### config.mk
export PLATFORM = ihp-sg13g2
export DESIGN_NAME = trap_controller_flat
export DESIGN_NICKNAME = d
export VERILOG_FILES = /design/src/rtl/maveric_csr_pkg.sv /design/src/rtl/trap_controller_if.sv /design/src/rtl/trap_prio_enc.sv /design/src/rtl/trap_controller.sv /design/src/flat_wrapper.sv
export SDC_FILE = /design/constraint.sdc
export NUM_CORES = 1
export LEC_CHECK = 0
export ABC_CLOCK_PERIOD_IN_PS = 1800
export BUFFER_PORTS_ARGS = -buffer_cell sg13g2_buf_2
export CAP_MARGIN = 10
export CORE_AREA = 18 18 187 190
export DETAILED_ROUTE_END_ITERATION = 10
export DIE_AREA = 0 0 205 208
export PLACE_DENSITY = 0.69
export SYNTH_ARGS = -nofsm -noshare
export SYNTH_HDL_FRONTEND = slang
export SYNTH_SLANG_ARGS = --single-unit
### constraint.sdc
create_clock -name clk -period 1.8 [get_ports clk]
set_clock_uncertainty 0.1 [all_clocks]
set_input_delay 0.54 -clock clk [delete_from_list [all_inputs] [get_ports clk]]
set_output_delay 0.54 -clock clk [all_outputs]
set_load 0.1 [all_outputs]
### src/rtl/maveric_csr_pkg.sv
// Shared CSR indices, trap cause codes and trap sequencer enums.
package maveric_csr_pkg;

    localparam int unsigned CSR_MSTATUS = 0;
    localparam int unsigned CSR_MIE     = 2;
    localparam int unsigned CSR_MTVEC   = 3;
    localparam int unsigned CSR_MCAUSE  = 4;
    localparam int unsigned CSR_MEPC    = 5;
    localparam int unsigned CSR_MIP     = 6;

    localparam int unsigned CAUSE_W   = 4;
    localparam logic [3:0]  CAUSE_MSI = 4'd3;
    localparam logic [3:0]  CAUSE_MTI = 4'd7;

    typedef enum logic [2:0] {
        ST_IDLE,
        ST_TRAP_RD,
        ST_TRAP_WR,
        ST_RET_RD,
        ST_REDIRECT
    } trap_state_t;

    typedef enum logic [1:0] {
        KIND_NONE,
        KIND_EXC,
        KIND_INT,
        KIND_RET
    } trap_kind_t;

endpackage

### src/rtl/trap_controller_if.sv
// CSR port bundle between the trap sequencer (master) and csr_file (slave).
interface trap_controller_if #(
    parameter int unsigned DATA_WIDTH = 32,
    parameter int unsigned ADDR_WIDTH = 3
) ();
    logic                  o_csr_own;
    logic [ADDR_WIDTH-1:0] o_csr_read_addr;
    logic                  o_csr_writable;
    logic                  o_csr_we_1;
    logic                  o_csr_we_2;
    logic [ADDR_WIDTH-1:0] o_csr_waddr_1;
    logic [ADDR_WIDTH-1:0] o_csr_waddr_2;
    logic [DATA_WIDTH-1:0] o_csr_wdata_1;
    logic [DATA_WIDTH-1:0] o_csr_wdata_2;
    logic                  o_interrupt_jump;
    logic                  o_mret_instr;
    logic [DATA_WIDTH-1:0] i_csr_read_data;

    modport master (
        output o_csr_own, o_csr_read_addr, o_csr_writable,
               o_csr_we_1, o_csr_we_2, o_csr_waddr_1, o_csr_waddr_2,
               o_csr_wdata_1, o_csr_wdata_2, o_interrupt_jump, o_mret_instr,
        input  i_csr_read_data
    );

    modport slave (
        input  o_csr_own, o_csr_read_addr, o_csr_writable,
               o_csr_we_1, o_csr_we_2, o_csr_waddr_1, o_csr_waddr_2,
               o_csr_wdata_1, o_csr_wdata_2, o_interrupt_jump, o_mret_instr,
        output i_csr_read_data
    );
endinterface

### src/rtl/trap_prio_enc.sv
// Boundary arbitration: exception > software irq > timer irq > mret.
module trap_prio_enc
    import maveric_csr_pkg::*;
(
    input  logic         i_boundary,
    input  logic         i_exc_req,
    input  logic [3:0]   i_exc_cause,
    input  logic         i_mret,
    input  logic         i_mie_mstatus,
    input  logic         i_mtip_mip,
    input  logic         i_msip_mip,
    input  logic         i_mtie_mie,
    input  logic         i_msie_mie,
    output logic         o_accept_c,
    output trap_kind_t   o_kind_c,
    output logic [3:0]   o_cause_c
);
    logic sw_pend;
    logic tm_pend;

    always_comb begin
        sw_pend   = i_mie_mstatus & i_msip_mip & i_msie_mie;
        tm_pend   = i_mie_mstatus & i_mtip_mip & i_mtie_mie;
        o_kind_c  = KIND_NONE;
        o_cause_c = 4'd0;
        if (i_exc_req) begin
            o_kind_c  = KIND_EXC;
            o_cause_c = i_exc_cause;
        end else if (sw_pend) begin
            o_kind_c  = KIND_INT;
            o_cause_c = CAUSE_MSI;
        end else if (tm_pend) begin
            o_kind_c  = KIND_INT;
            o_cause_c = CAUSE_MTI;
        end else if (i_mret) begin
            o_kind_c  = KIND_RET;
        end
        o_accept_c = i_boundary & (o_kind_c != KIND_NONE);
    end
endmodule

### src/rtl/trap_controller.sv
// Machine-mode trap sequencer: arbitrates traps/mret at instruction boundaries,
// sequences the csr_file accesses and strobes a redirect PC to fetch.
module trap_controller
    import maveric_csr_pkg::*;
#(
    parameter int unsigned DATA_WIDTH = 32,
    parameter int unsigned ADDR_WIDTH = 3
) (
    input  logic                  clk,
    input  logic                  arst,
    input  logic                  i_boundary,
    input  logic                  i_exc_req,
    input  logic [3:0]            i_exc_cause,
    input  logic                  i_mret,
    input  logic [DATA_WIDTH-1:0] i_pc,
    input  logic                  i_mie_mstatus,
    input  logic                  i_mtip_mip,
    input  logic                  i_msip_mip,
    input  logic                  i_mtie_mie,
    input  logic                  i_msie_mie,
    trap_controller_if.master     csr,
    output logic                  o_busy,
    output logic                  o_redirect_valid,
    output logic [DATA_WIDTH-1:0] o_redirect_pc
);
    logic       accept_c;
    trap_kind_t kind_c;
    logic [3:0] cause_c;

    trap_prio_enc u_prio (
        .i_boundary    (i_boundary),
        .i_exc_req     (i_exc_req),
        .i_exc_cause   (i_exc_cause),
        .i_mret        (i_mret),
        .i_mie_mstatus (i_mie_mstatus),
        .i_mtip_mip    (i_mtip_mip),
        .i_msip_mip    (i_msip_mip),
        .i_mtie_mie    (i_mtie_mie),
        .i_msie_mie    (i_msie_mie),
        .o_accept_c    (accept_c),
        .o_kind_c      (kind_c),
        .o_cause_c     (cause_c)
    );

    trap_state_t           state_q,  state_d;
    trap_kind_t            kind_q,   kind_d;
    logic [3:0]            cause_q,  cause_d;
    logic [DATA_WIDTH-1:0] pc_q,     pc_d;
    logic [DATA_WIDTH-1:0] mtvec_q,  mtvec_d;
    logic [DATA_WIDTH-1:0] mepc_q,   mepc_d;
    logic                  own_q,    own_d;
    logic [ADDR_WIDTH-1:0] raddr_q,  raddr_d;
    logic                  wrbl_q,   wrbl_d;
    logic                  we1_q,    we1_d;
    logic                  we2_q,    we2_d;
    logic [ADDR_WIDTH-1:0] waddr1_q, waddr1_d;
    logic [ADDR_WIDTH-1:0] waddr2_q, waddr2_d;
    logic [DATA_WIDTH-1:0] wdata1_q, wdata1_d;
    logic [DATA_WIDTH-1:0] wdata2_q, wdata2_d;
    logic                  ijump_q,  ijump_d;
    logic                  mret_q,   mret_d;
    logic                  busy_q,   busy_d;
    logic                  rvld_q,   rvld_d;
    logic [DATA_WIDTH-1:0] rpc_q,    rpc_d;
    logic [DATA_WIDTH-1:0] trap_base;
    logic [DATA_WIDTH-1:0] trap_target;

    // Vectored mode only offsets interrupts; the add wraps at DATA_WIDTH.
    always_comb begin
        trap_base   = {mtvec_q[DATA_WIDTH-1:2], 2'b00};
        trap_target = trap_base;
        if (mtvec_q[1:0] == 2'b01 && kind_q == KIND_INT)
            trap_target = trap_base + DATA_WIDTH'({cause_q, 2'b00});
    end

    // Next state and captures, then outputs decoded from the next state so they register in step.
    always_comb begin
        state_d  = state_q;
        kind_d   = kind_q;
        cause_d  = cause_q;
        pc_d     = pc_q;
        mtvec_d  = mtvec_q;
        mepc_d   = mepc_q;
        own_d    = 1'b0;
        raddr_d  = '0;
        wrbl_d   = 1'b0;
        we1_d    = 1'b0;
        we2_d    = 1'b0;
        waddr1_d = '0;
        waddr2_d = '0;
        wdata1_d = '0;
        wdata2_d = '0;
        ijump_d  = 1'b0;
        mret_d   = 1'b0;
        rvld_d   = 1'b0;
        rpc_d    = rpc_q;

        unique case (state_q)
            ST_IDLE: begin
                if (accept_c) begin
                    kind_d  = kind_c;
                    cause_d = cause_c;
                    pc_d    = i_pc;
                    state_d = (kind_c == KIND_RET) ? ST_RET_RD : ST_TRAP_RD;
                end
            end
            ST_TRAP_RD: begin
                mtvec_d = csr.i_csr_read_data;
                state_d = ST_TRAP_WR;
            end
            ST_TRAP_WR:  state_d = ST_REDIRECT;
            ST_RET_RD: begin
                mepc_d  = csr.i_csr_read_data;
                state_d = ST_REDIRECT;
            end
            ST_REDIRECT: state_d = ST_IDLE;
            default:     state_d = ST_IDLE;
        endcase

        unique case (state_d)
            ST_TRAP_RD: begin
                own_d   = 1'b1;
                raddr_d = ADDR_WIDTH'(CSR_MTVEC);
                wrbl_d  = 1'b1;
            end
            ST_TRAP_WR: begin
                own_d    = 1'b1;
                we1_d    = 1'b1;
                we2_d    = 1'b1;
                waddr1_d = ADDR_WIDTH'(CSR_MEPC);
                waddr2_d = ADDR_WIDTH'(CSR_MCAUSE);
                wdata1_d = pc_q;
                wdata2_d = {kind_q == KIND_INT, (DATA_WIDTH-1-CAUSE_W)'(0), cause_q};
                ijump_d  = 1'b1;
            end
            ST_RET_RD: begin
                own_d   = 1'b1;
                raddr_d = ADDR_WIDTH'(CSR_MEPC);
                wrbl_d  = 1'b1;
                mret_d  = 1'b1;
            end
            ST_REDIRECT: begin
                rvld_d = 1'b1;
                rpc_d  = (kind_q == KIND_RET) ? {csr.i_csr_read_data[DATA_WIDTH-1:2], 2'b00}
                                              : trap_target;
            end
            default: ;
        endcase
        busy_d = (state_d != ST_IDLE);
    end

    always_ff @(posedge clk) begin
        if (arst) begin
            state_q  <= ST_IDLE;
            kind_q   <= KIND_NONE;
            cause_q  <= '0;
            pc_q     <= '0;
            mtvec_q  <= '0;
            mepc_q   <= '0;
            own_q    <= 1'b0;
            raddr_q  <= '0;
            wrbl_q   <= 1'b0;
            we1_q    <= 1'b0;
            we2_q    <= 1'b0;
            waddr1_q <= '0;
            waddr2_q <= '0;
            wdata1_q <= '0;
            wdata2_q <= '0;
            ijump_q  <= 1'b0;
            mret_q   <= 1'b0;
            busy_q   <= 1'b0;
            rvld_q   <= 1'b0;
            rpc_q    <= '0;
        end else begin
            state_q  <= state_d;
            kind_q   <= kind_d;
            cause_q  <= cause_d;
            pc_q     <= pc_d;
            mtvec_q  <= mtvec_d;
            mepc_q   <= mepc_d;
            own_q    <= own_d;
            raddr_q  <= raddr_d;
            wrbl_q   <= wrbl_d;
            we1_q    <= we1_d;
            we2_q    <= we2_d;
            waddr1_q <= waddr1_d;
            waddr2_q <= waddr2_d;
            wdata1_q <= wdata1_d;
            wdata2_q <= wdata2_d;
            ijump_q  <= ijump_d;
            mret_q   <= mret_d;
            busy_q   <= busy_d;
            rvld_q   <= rvld_d;
            rpc_q    <= rpc_d;
        end
    end

    assign csr.o_csr_own        = own_q;
    assign csr.o_csr_read_addr  = raddr_q;
    assign csr.o_csr_writable   = wrbl_q;
    assign csr.o_csr_we_1       = we1_q;
    assign csr.o_csr_we_2       = we2_q;
    assign csr.o_csr_waddr_1    = waddr1_q;
    assign csr.o_csr_waddr_2    = waddr2_q;
    assign csr.o_csr_wdata_1    = wdata1_q;
    assign csr.o_csr_wdata_2    = wdata2_q;
    assign csr.o_interrupt_jump = ijump_q;
    assign csr.o_mret_instr     = mret_q;
    assign o_busy               = busy_q;
    assign o_redirect_valid     = rvld_q;
    assign o_redirect_pc        = rpc_q;
endmodule
### src/flat_wrapper.sv
// flat-port wrapper written by rule: the top's interface ports become plain ports
module trap_controller_flat import maveric_csr_pkg::*;
#(
    parameter int unsigned DATA_WIDTH = 32,
    parameter int unsigned ADDR_WIDTH = 3
)
  (clk, arst, i_boundary, i_exc_req, i_exc_cause, i_mret, i_pc, i_mie_mstatus, i_mtip_mip, i_msip_mip, i_mtie_mie, i_msie_mie, o_busy, o_redirect_valid, o_redirect_pc, csr_o_csr_own, csr_o_csr_read_addr, csr_o_csr_writable, csr_o_csr_we_1, csr_o_csr_we_2, csr_o_csr_waddr_1, csr_o_csr_waddr_2, csr_o_csr_wdata_1, csr_o_csr_wdata_2, csr_o_interrupt_jump, csr_o_mret_instr, csr_i_csr_read_data);
  trap_controller_if #(.DATA_WIDTH(DATA_WIDTH), .ADDR_WIDTH(ADDR_WIDTH)) csr_i ();
  input  logic clk;
  input  logic arst;
  input  logic i_boundary;
  input  logic i_exc_req;
  input  logic [3:0] i_exc_cause;
  input  logic i_mret;
  input  logic [DATA_WIDTH-1:0] i_pc;
  input  logic i_mie_mstatus;
  input  logic i_mtip_mip;
  input  logic i_msip_mip;
  input  logic i_mtie_mie;
  input  logic i_msie_mie;
  output logic o_busy;
  output logic o_redirect_valid;
  output logic [DATA_WIDTH-1:0] o_redirect_pc;
  output wire logic [$bits(csr_i.o_csr_own)-1:0] csr_o_csr_own;
  output wire logic [$bits(csr_i.o_csr_read_addr)-1:0] csr_o_csr_read_addr;
  output wire logic [$bits(csr_i.o_csr_writable)-1:0] csr_o_csr_writable;
  output wire logic [$bits(csr_i.o_csr_we_1)-1:0] csr_o_csr_we_1;
  output wire logic [$bits(csr_i.o_csr_we_2)-1:0] csr_o_csr_we_2;
  output wire logic [$bits(csr_i.o_csr_waddr_1)-1:0] csr_o_csr_waddr_1;
  output wire logic [$bits(csr_i.o_csr_waddr_2)-1:0] csr_o_csr_waddr_2;
  output wire logic [$bits(csr_i.o_csr_wdata_1)-1:0] csr_o_csr_wdata_1;
  output wire logic [$bits(csr_i.o_csr_wdata_2)-1:0] csr_o_csr_wdata_2;
  output wire logic [$bits(csr_i.o_interrupt_jump)-1:0] csr_o_interrupt_jump;
  output wire logic [$bits(csr_i.o_mret_instr)-1:0] csr_o_mret_instr;
  input wire logic [$bits(csr_i.i_csr_read_data)-1:0] csr_i_csr_read_data;
  assign csr_o_csr_own = csr_i.o_csr_own;
  assign csr_o_csr_read_addr = csr_i.o_csr_read_addr;
  assign csr_o_csr_writable = csr_i.o_csr_writable;
  assign csr_o_csr_we_1 = csr_i.o_csr_we_1;
  assign csr_o_csr_we_2 = csr_i.o_csr_we_2;
  assign csr_o_csr_waddr_1 = csr_i.o_csr_waddr_1;
  assign csr_o_csr_waddr_2 = csr_i.o_csr_waddr_2;
  assign csr_o_csr_wdata_1 = csr_i.o_csr_wdata_1;
  assign csr_o_csr_wdata_2 = csr_i.o_csr_wdata_2;
  assign csr_o_interrupt_jump = csr_i.o_interrupt_jump;
  assign csr_o_mret_instr = csr_i.o_mret_instr;
  assign csr_i.i_csr_read_data = csr_i_csr_read_data;
  trap_controller #(.DATA_WIDTH(DATA_WIDTH), .ADDR_WIDTH(ADDR_WIDTH)) u_core (.clk(clk), .arst(arst), .i_boundary(i_boundary), .i_exc_req(i_exc_req), .i_exc_cause(i_exc_cause), .i_mret(i_mret), .i_pc(i_pc), .i_mie_mstatus(i_mie_mstatus), .i_mtip_mip(i_mtip_mip), .i_msip_mip(i_msip_mip), .i_mtie_mie(i_mtie_mie), .i_msie_mie(i_msie_mie), .csr(csr_i), .o_busy(o_busy), .o_redirect_valid(o_redirect_valid), .o_redirect_pc(o_redirect_pc));
endmodule
# Word-level counts from Yosys, hierarchy flattened
# Index checks and enable logic that the tools add are counted.
# word_totals
reg_bits	184
word_cells	65
inputBits	78
output_inout_bits	113
# op_classes
addsub	1
bitwise	6
n_reduce_logical	9
eq_ne	11
mux	20
# op_table
cell	n
32-bit two-way mux	2
32-bit by 6-bit adder with 32-bit output	1
3-bit two-way mux	5
3-bit by 2-bit == test with 1-bit output (second input constant)	4
2-bit two-way mux	5
3-bit one-hot mux with 3 select lines	1
2-bit == test (second input constant)	3
3-bit by 1-bit == test with 1-bit output (second input constant)	2
3-bit one-hot mux with 2 select lines	1
2-bit OR reduction	3
1-bit AND	5
1-bit two-way mux	5
4-bit two-way mux	1
3-bit == test (second input constant)	1
3-bit logical NOT	1
3-bit nonzero test	1
3-bit OR reduction	1
2-bit by 1-bit == test with 1-bit output (second input constant)	1
2-bit AND reduction	1
2-bit nonzero test	1
1-bit logical AND	1
1-bit inverter	1

# Depth between registers and ports, before layout
# Gate-level depths: netlist (run 1).
# depth
ltp_word	12
mapped_depth	9
depth_no_buf	6

# Hierarchy
# A second synthesis (run 1) with hierarchy kept.
# unflattened
cells_unflattened	772
area_unflattened_um2	12676.3
# modules_own_cells
module	instances	seq_area_each_um2	cells_each	area_each_um2
trap_controller	1	7201.4	756	12524.0
trap_prio_enc	1	0.0	16	152.4

# Worst setup path after synthesis (run 1)
# No wires, ideal clock.
# synth_timing
path_type	register to register
from	register u_core.state_q[2]
to	register u_core.rpc_q[29] (netlist: u_core.o_redirect_pc[29])
t_required_ns	1.572
stages_incl_launch_ff	8
n_path_buf	3
setup_time_ns	0.128
arrival_time_ns	1.302
path_slack_ns	0.269
period_less_slack_ns	1.531
path_cell_list	dfrbpq_1 > nand2b_1 > buf_1 > buf_1 > buf_1 > a22oi_1 > or2_1 > o21ai_1
# synth_between
elab_chain_cells	4
word_cells_on_any_way	8
classes_between	eq/ne (4); mux (2); reduce/logical (2)
# synth_lines
item	line	rtl
from (decl)	trap_controller.sv:45	trap_state_t state_q, state_d;
from (signal assigned)	trap_controller.sv:175	state_q <= state_d;
3-bit by 2-bit == test with 1-bit output	trap_controller.sv:98	unique case (state_q)
2-bit OR reduction (no line)	n/a	
3-bit one-hot mux with 3 select lines *	trap_controller.sv:98	
3-bit == test *	trap_controller.sv:120	unique case (state_d)
to (signal assigned)	trap_controller.sv:194	rpc_q <= rpc_d;
to (decl)	trap_controller.sv:64	logic [DATA_WIDTH-1:0] rpc_q, rpc_d;
# Mark *: on every way between the ends. The rest lies on a longest branch, timed or not.
# A chain may end at the register's enable or synchronous reset.

# Worst setup path after layout (run 1)
# layout_timing
from	register u_core.cause_q[0]
to	register u_core.rpc_q[31] (netlist: u_core.o_redirect_pc[31])
# layout_between
elab_chain_cells	3
# layout_lines
item	line	rtl
from (decl)	trap_controller.sv:47	logic [3:0] cause_q, cause_d;
from (signal assigned)	trap_controller.sv:177	cause_q <= cause_d;
32-bit by 6-bit adder with 32-bit output	trap_controller.sv:73	trap_target = trap_base + DATA_WIDTH'({cause_q, 2'b00});
32-bit two-way mux	trap_controller.sv:72	if (mtvec_q[1:0] == 2'b01 && kind_q == KIND_INT)
32-bit two-way mux	trap_controller.sv:144	rpc_d = (kind_q == KIND_RET) ? {csr.i_csr_read_data[DATA_WIDTH-1:2], 2'b00}
# No other way between the ends.

==> results.json, run 1 <==
{
  "grt_pass1_vias": 5979,
  "violations": "fanout limit",
  "maxCapViolations": 0,
  "root_buffer": "buf_8",
  "slew_viol_final": 0,
  "worst_ir_drop_vdd_mv": 8.480,
  "hold_ws_ns": 0.1676,
  "num_antenna_cells": 0,
  "leakage_nw": 835.2,
  "worstPathCellList": "a22oi_1, o21ai_1, nand3b_1, buf_4, buf_1, nor4_2, xnor2_1, o21ai_1",
  "mostFrequentLayoutCells": "168 x buf_2, 147 x dfrbpq_1, 147 x tiehi, 145 x nand2_1, 77 x a21oi_1",
  "status": "complete, but fails checks",
  "grt_pass1_wl_mm": 40.89,
  "critPathBufInv": 2,
  "viasPerCell": 5.071,
  "grt_use_total": 0.08474,
  "drt-wirelength-per-cell_um": 23.80,
  "die_x_um": 205,
  "grt_overflow": 0,
  "cp_top_family": "compound AO/OA/AOI/OAI gates",
  "synth_seq_cells": 147,
  "place_congestion": 0.5092,
  "combPwrFrac": 0.072,
  "syn_to_final_growth_pct": 32.55,
  "switching_power_mw": 1.699,
  "num_vias": 5679,
  "cts_setup_buffers": 0,
  "io_buffer_count": 158,
  "cts_buffers": 49,
  "worst_slack_ns": 0.2095,
  "crit_path_top_delay_cell": "dfrbpq_1",
  "drv_fanout": 1,
  "tap_cells": 0,
  "antenna_left": 0,
  "fillCellCount": 1552,
  "yosysUniqueCellTypes": 34,
  "cts_tree": "built",
  "multiInputGateArea_um2": 4609,
  "antenna_found_initial": 0,
  "dp_hpwl_mm": 20.67,
  "min_period_ns": 1.590,
  "grt_setup_unrepaired": "no",
  "syn_inst": 739,
  "cts_max_path_buffers": 3,
  "seq_area_um2": 7201,
  "p_total_mw": 9.093,
  "crit_type": "flip-flop to flip-flop",
  "grt_max_degree": 17,
  "finalHoldViolations": 0,
  "powerDensity_nw_per_um2": 541.5,
  "worstSetupEndpointType": "flip-flop",
  "hold_buffers": 0,
  "start_util": 0.4421,
  "clk_latency_ns": 0.37,
  "synth.avg_cell_area_um2": 17.14,
  "wirelength_mm": 26.66,
  "yosys_most_used_dff": "dfrbpq_1",
  "cts.clk_slew.worst_paths_ns": 0.03,
  "slew_headroom": 0.8349,
  "drt_pass1_iterations": 5,
  "dr.first_iter.drc_count": 286,
  "rows": 45,
  "synth_area_um2": 12670,
  "hold_path.class": "flip-flop to flip-flop",
  "cp_data_required_time_ns": 1.94,
  "p_seq_frac": 0.510,
  "min_period_over_period": 0.8836,
  "intPower_mw": 7.394,
  "setup_tns_ns": 0,
  "layout.nets": 1187,
  "tightest_slew_ns": 0.4140,
  "layout_commonest_cell": "buf_2",
  "finalSetupViolCount": 0,
  "startpoint_type": "flip-flop",
  "cts.sinks": 147,
  "fmax_ghz": 0.6287,
  "drc": 0,
  "drive_above_1_share": 0.2125,
  "crit_path_frequent_cell": "o21ai_1",
  "ys_seq_area_frac": 0.5684,
  "place_ws_ns": 0.02468,
  "ctsResizeCount": 0,
  "cts.htree.levels": 5,
  "core_um2": 28660,
  "path_max_fanout": 8,
  "yosys_warnings": 1,
  "cp.arrival_ns": 1.73,
  "worst_path_largest_cell_delay_ns": 0.24,
  "switching_share": 0.1868,
  "die-area_um2": 42640,
  "die_h_um": 208,
  "clkPwrFrac": 0.418,
  "ios": 191
}
power by group through the flow:
| stage | combinational (mW) | clock [mW] | sequential, mW |
|---|---|---|---|
| floorplan | 0.402 | 0 | 4.74 |
| global placement | 0.637 | 0 | 4.67 |
| detailed placement | 0.643 | 0 | 4.67 |
| CTS | 0.648 | 3.85 | 4.64 |
| global route | 0.715 | 4.01 | 4.64 |
| finish | 0.653 | 3.80 | 4.64 |
layout make-up:
cell class | instances | share of cell area
tie | 179 | 0.07736
timing repair buffer | 235 | 0.1211
clock buffer | 49 | 0.08956
multi-input combinational | 483 | 0.2744
sequential | 147 | 0.4288
inverter | 14 | 0.004538
clock inverter | 13 | 0.004213
registers in the layout, indices dropped and copies added, names as in the netlist:
register                    count
u_core.csr.o_csr_waddr_1        1
u_core.csr.o_csr_wdata_1       32
u_core.state_q                  3
u_core.o_busy                   1
u_core.kind_q                   2
u_core.csr.o_csr_wdata_2        5
u_core.o_redirect_pc           30
u_core.csr.o_csr_read_addr      3
u_core.mtvec_q                 32
u_core.pc_q                    32
u_core.csr.o_csr_own            1
u_core.cause_q                  4
u_core.csr.o_mret_instr         1
cell usage after synthesis (14+ instances only):
cell type,count,area share
dfrbpq_1,147,0.57
xnor2_1,26,0.030
nor2_1,19,0.011
nand2_1,145,0.083
and2_1,45,0.032
or2_1,25,0.018
o21ai_1,34,0.024
inv_1,14,0.0060
nand3_1,16,0.011
buf_1,77,0.044
nor4_2,16,0.027
a22oi_1,26,0.022
a21oi_1,77,0.055
logic make-up (layout without fill, tap and decap cells):
| family | Yosys count | count (layout) | synth area share |
|---|---|---|---|
| xor gates and xnor gates | 29 | 29 | 0.03323 |
| buffers and inverters | 107 | 311 | 0.06674 |
| DFF | 147 | 147 | 0.5684 |
| and+or+nand+nor | 309 | 309 | 0.2198 |
| other | 2 | 179 | 0.001146 |
| muxes | 1 | 1 | 0.001432 |
| AOI/OAI and AO/OA | 144 | 144 | 0.1092 |
path summary, 6_finish.rpt:
check | startpoint | cells past startpoint | slack [ns] | endpoint
setup / recovery | u_core.cause_q[0] | 8 | 0.21 | u_core.o_redirect_pc[31]
hold / removal | u_core.pc_q[27] | 1 | 0.17 | u_core.csr.o_csr_wdata_1[27]
setup reg to reg | u_core.cause_q[0] | 8 | 0.21 | u_core.o_redirect_pc[31]
hold reg to reg | u_core.pc_q[27] | 1 | 0.17 | u_core.csr.o_csr_wdata_1[27]
per-stage QoR:
stage	utilization	area, µm²	cells
after global placement	0.5311	15220	1058
after floorplan	-	13950	916
after detailed placement	0.5311	15220	1058
after global routing	0.5860	16790	1120
final	0.5860	16790	1120
after CTS	0.5860	16790	1120
layer usage:
| layer | wire, µm | track usage | up-vias |
|---|---|---|---|
| Metal5 | 0 | 0 | - |
| Metal1 | - | - | 3136 |
| Metal2 | 14330 | 0.2157 | 2443 |
| Metal4 | 595 | 0 | 0 |
| Metal3 | 11720 | 0.1332 | 100 |
Note: power is estimated with default switching activity, not from simulation.
==> inputs of run 2 (changes only) <==
ABC_CLOCK_PERIOD_IN_PS = 1700   (was 1800)
clock period = 1.7 ns   (was 1.8 ns; I/O delays follow)
==> run 2 against run 1 <==
  * The flow still finishes with violations (fanout limit)
  * Register-to-register slack worse by 0.05 ns
  * Design area is 1.1% higher
  * Worst setup slack worse by 0.053 ns
  * Via count is 0.35% higher
  * Total power is 6.2% higher
  * Die area stayed put
  * Clock power is 6.3% higher
  * Sequential power is 5.8% higher
  * Count of clock-buffer cells in the layout stayed put
  * Sequential share of layout area is 0.47 points lower
  * Global-route usage hardly changed
  * Highest routed layer unchanged
==> results.json, run 2 (synthesis gave the netlist of run 1 again) <==
{
  "status": "complete, but fails checks",
  "violations": "fanout limit",
  "core_um2": 28660,
  "slew_viol_final": 0,
  "die_h_um": 208,
  "place_congestion": 0.5105,
  "worstSetupEndpointType": "flip-flop",
  "hold_depth": 1,
  "tightest_slew_ns": 0.4088,
  "grt_setup_unrepaired": "no",
  "rows": 45,
  "cp_data_required_time_ns": 1.85,
  "layout.nets": 1202,
  "hold_end": "u_core.csr.o_csr_wdata_1[28]",
  "crit_type": "flip-flop to flip-flop",
  "crit_path_frequent_cell": "o21ai_1",
  "hold_ws_ns": 0.1640,
  "setup_tns_ns": 0,
  "hold_buffers": 0,
  "leakage_nw": 826.1,
  "powerDensity_nw_per_um2": 568.9,
  "min_period_over_period": 0.9081,
  "clk_latency_ns": 0.37,
  "cts_tree": "built",
  "start_util": 0.4421,
  "cts_max_path_buffers": 3,
  "antenna_left": 0,
  "ctsResizeCount": 0,
  "cts.htree.levels": 5,
  "die-area_um2": 42640,
  "worstReg2RegStart": "u_core.mtvec_q[2]",
  "slew_headroom": 0.8369,
  "cts_setup_buffers": 0,
  "min_period_ns": 1.544,
  "root_buffer": "buf_8",
  "grt_pass1_wl_mm": 41.24,
  "viasPerCell": 5.021,
  "grt_max_degree": 17,
  "finalSetupViolCount": 0,
  "r2r_slack_ns": 0.16,
  "die_x_um": 205,
  "grt_pass1_vias": 6039,
  "num_antenna_cells": 0,
  "drive_above_1_share": 0.2159,
  "final_util": 0.5925,
  "worstPathCellList": "a22oi_1, o21ai_1, a21oi_1, buf_8, buf_2, nor4_2, xnor2_1, o21ai_1",
  "finalHoldViolations": 0,
  "fmax_ghz": 0.6477,
  "worst_path_largest_cell_delay_ns": 0.22,
  "dp_hpwl_mm": 21.28,
  "io_buffer_count": 158,
  "r2r-end": "u_core.o_redirect_pc[29]",
  "mostFrequentLayoutCells": "170 x buf_2, 147 x dfrbpq_1, 147 x tiehi, 145 x nand2_1, 77 x a21oi_1",
  "hold_start": "u_core.pc_q[28]",
  "wirelength_mm": 26.88,
  "crit_path_top_delay_cell": "dfrbpq_1",
  "dr.first_iter.drc_count": 220,
  "num_vias": 5699,
  "grt_overflow": 0,
  "antenna_found_initial": 0,
  "syn_to_final_growth_pct": 34.01,
  "cts.sinks": 147,
  "worst_ir_drop_vdd_mv": 9.203,
  "drt-wirelength-per-cell_um": 23.68,
  "r2r_cells": 8,
  "path_max_fanout": 8,
  "maxCapViolations": 0,
  "grt_use_total": 0.08514,
  "hold_path.class": "flip-flop to flip-flop",
  "layout_commonest_cell": "buf_2",
  "drv_fanout": 1,
  "tap_cells": 0,
  "ios": 191,
  "startpoint_type": "flip-flop",
  "cp.arrival_ns": 1.69,
  "cts_buffers": 49,
  "drt_pass1_iterations": 4,
  "cts.clk_slew.worst_paths_ns": 0.02,
  "drc": 0
}
-- run 2: per-stage QoR --
stage / cells / area, µm² / power (mW) / worst slack (ns)
global placement: 1073 / 15400 / 5.635 / 0.07373
floorplan: 916 / 13950 / 5.445 / 0.1693
global route: 1135 / 16980 / 9.960 / 0.02926
finish: 1135 / 16980 / 9.659 / 0.1562
detailed placement: 1073 / 15400 / 5.647 / 0.004856
CTS: 1135 / 16980 / 9.702 / 0.1538
-- run 2: final cells by class --
class | instances | area [µm²]
fillers | 1537 | 11680
inverters | 14 | 76.20
repair buffers | 250 | 2219
clock inverters | 13 | 70.76
tie cells | 179 | 1299
multi-input cells | 483 | 4609
clock buffers | 49 | 1504
flip-flops and latches | 147 | 7201
-- run 2: layer usage --
metal / vias to the layer above / track usage / wire (µm)
Metal1: 3158 / - / -
Metal4: 0 / 0.0006392 / 353
Metal2: 2480 / 0.2151 / 14670
Metal3: 61 / 0.1346 / 11860
Metal5: - / 0 / 0
-- run 2: power breakdown --
group | switching [mW] | internal [mW] | total, mW
Clock | 1.23 | 2.81 | 4.04
Combinational | 0.526 | 0.185 | 0.712
Sequential | 0.0562 | 4.85 | 4.91
Total | 1.81 | 7.84 | 9.66
-- run 2: worst max-delay path: cells and delay by family, from the launching register on --
| family | cells | cell delay [ns] |
|---|---|---|
| compound gates | 4 | 0.52 |
| buf+inv | 2 | 0.26 |
| flops | 1 | 0.22 |
| simple gates | 1 | 0.19 |
| xor+xnor | 1 | 0.14 |
-- run 2: worst max-delay path by stage --
stage / startpoint / slack (ns) / cells after the start / end
6_report: u_core.mtvec_q[2] / 0.16 / 8 / u_core.o_redirect_pc[29]
5_1_grt: u_core.cause_q[1] / 0.03 / 8 / u_core.o_redirect_pc[20]
4_1_cts: u_core.cause_q[1] / 0.15 / 8 / u_core.o_redirect_pc[29]
3_5_place_dp: i_mtie_mie / 0.005 / 8 / u_core.pc_q[26]
3_3_place_gp: i_mtie_mie / 0.07 / 8 / u_core.pc_q[25]
2_1_floorplan: u_core.state_q[2] / 0.17 / 7 / u_core.o_redirect_pc[29]
==> inputs of run 3 (changes only) <==
SYNTH_HIERARCHICAL = 1   (was default)
==> run 3 against run 2 <==
  * The flow still finishes with violations (fanout limit)
  * Via count is 5.6% higher
  * Global-route usage up 0.17 points
  * First-iteration DRC count rose by 46%
  * Maximum frequency decreased by 0.73%
  * Critical path type unchanged
  * Largest cell class unchanged
==> results.json, run 3 <==
{
  "grt_setup_unrepaired": "no",
  "ctsResizeCount": 0,
  "yosys-top-cells-area": "dfrbpq_1 57%, nand2_1 9.3%, a21oi_1 5.9%",
  "num_vias": 6020,
  "die_h_um": 208,
  "maxCapViolations": 0,
  "cts_setup_buffers": 0,
  "min_period_ns": 1.555,
  "synthXorXnorAreaFrac": 0.02863,
  "drt_pass1_iterations": 4,
  "hold_path.class": "flip-flop to flip-flop",
  "dp_hpwl_mm": 22.05,
  "worstSetupEndpointType": "flip-flop",
  "leakage_nw": 816.4,
  "synth_area_um2": 12680,
  "root_buffer": "buf_8",
  "wirelength_mm": 27.60,
  "synth.avg_cell_area_um2": 16.42,
  "synth.top_cell.area_share": 0.5681,
  "crit_path_top_delay_cell": "dfrbpq_1",
  "worst_path_largest_cell_delay_ns": 0.23,
  "crit_type": "flip-flop to flip-flop",
  "synth_simple_gate_area_frac": 0.2183,
  "die_x_um": 205,
  "grt_max_degree": 17,
  "fmax_ghz": 0.6430,
  "finalInstanceArea_um2": 17110,
  "cts_max_path_buffers": 3,
  "tightest_slew_ns": 0.3162,
  "syn_inst": 772,
  "viasPerCell": 5.137,
  "cts_buffers": 49,
  "finalHoldViolations": 0,
  "drive_above_1_share": 0.1962,
  "io_buffer_count": 158,
  "core_um2": 28660,
  "syn_to_final_growth_pct": 34.96,
  "critPathBufInv": 1,
  "slew_viol_final": 0,
  "path_max_fanout": 5,
  "synth_comb_area_leader": "simple AND/OR/NAND/NOR gates",
  "synth_top_area_cell": "dfrbpq_1",
  "cts_tree": "built",
  "cts.htree.levels": 5,
  "worstPathCellList": "nand4_1, nor4_2, nand4_1, buf_1, nor4_2, xnor2_1, o21ai_1",
  "cts.clk_slew.worst_paths_ns": 0.02,
  "dr.first_iter.drc_count": 321,
  "antenna_left": 0,
  "yosysMostFrequentCell": "nand2_1",
  "yosys_warnings": 5,
  "min_period_over_period": 0.9148,
  "rows": 45,
  "startpoint_type": "flip-flop",
  "grt_pass1_vias": 6224,
  "cp_top_family": "simple AND/OR/NAND/NOR gates",
  "finalSetupViolCount": 0,
  "violations": "fanout limit",
  "num_antenna_cells": 0,
  "synthMuxAreaShare": 0,
  "hold_ws_ns": 0.1615,
  "worst_ir_drop_vdd_mv": 23.00,
  "cp.arrival_ns": 1.70,
  "multiInputGateArea_um2": 4670,
  "grt_overflow": 0,
  "status": "complete, but fails checks",
  "synth_seq_cells": 147,
  "antenna_found_initial": 0,
  "seq_area_um2": 7201,
  "mostFrequentLayoutCells": "167 x buf_2, 163 x nand2_1, 147 x dfrbpq_1, 147 x tiehi, 82 x a21oi_1",
  "synth-compound-area-share": 0.1215,
  "powerDensity_nw_per_um2": 561.9,
  "ios": 191,
  "hold_buffers": 0,
  "layout.nets": 1239,
  "fillCellCount": 1558,
  "yosys_most_used_dff": "dfrbpq_1",
  "synth_common_cells": "163 x nand2_1, 147 x dfrbpq_1, 93 x buf_1, 82 x a21oi_1, 44 x o21ai_1",
  "tap_cells": 0,
  "place_area_um2": 15530,
  "place_congestion": 0.5239,
  "yosysUniqueCellTypes": 29,
  "drc": 0,
  "drv_fanout": 1,
  "cp_data_required_time_ns": 1.85,
  "drt-wirelength-per-cell_um": 23.55,
  "grt_pass1_wl_mm": 42.01,
  "die-area_um2": 42640,
  "grt_use_total": 0.08680,
  "start_util": 0.4424,
  "slew_headroom": 0.8739,
  "clk_latency_ns": 0.37,
  "cts.sinks": 147,
  "layout_commonest_cell": "buf_2",
  "ys_seq_area_frac": 0.5681
}
==> run 3: area by class of cell <==
class / instances / share of cell area
Clock inverter: 13 / 0.004136
Clock buffer: 49 / 0.08791
Sequential cell: 147 / 0.4209
Multi-Input combinational cell: 512 / 0.2730
Timing Repair Buffer: 255 / 0.1328
Inverter: 17 / 0.005408
Tie cell: 179 / 0.07593
==> run 3: cells by family after synthesis <==
kind of cell / Yosys count
and+or+nand+nor: 327
AOI/OAI and AO/OA: 160
DFF: 147
buffers and inverters: 111
xor gates and xnor gates: 25
other: 2
==> run 3: final timing paths <==
path	from	to	slack [ns]	cells past startpoint
setup reg to reg	u_core/mtvec_q[8]	u_core/o_redirect_pc[30]	0.14	7
setup / recovery	u_core/mtvec_q[8]	u_core/o_redirect_pc[30]	0.14	7
hold reg to reg	u_core/pc_q[0]	u_core/csr.o_csr_wdata_1[0]	0.16	1
hold / removal	u_core/pc_q[0]	u_core/csr.o_csr_wdata_1[0]	0.16	1
==> run 3: per-layer routing <==
metal	wire [µm]	track usage
Metal2	15180	0.2234
Metal4	411	0
Metal3	12010	0.1346
Metal5	0	0
==> run 3: where the power goes <==
group	switching, mW	internal [mW]
Clock	1.20	2.81
Combinational	0.516	0.190
Sequential	0.0568	4.84
==> run 3: stage by stage <==
stage / std cells / worst slack [ns] / TNS (ns) / utilization / power [mW]
after floorplan: 949 / 0.003609 / 0 / - / 5.424
after global placement: 1110 / -0.04199 / -0.8354 / 0.5421 / 5.626
after detailed placement: 1110 / -0.05989 / -1.076 / 0.5421 / 5.636
after CTS: 1172 / 0.1648 / 0 / 0.5970 / 9.656
after global routing: 1172 / 0.05605 / 0 / 0.5970 / 9.898
final: 1172 / 0.1448 / 0 / 0.5970 / 9.614
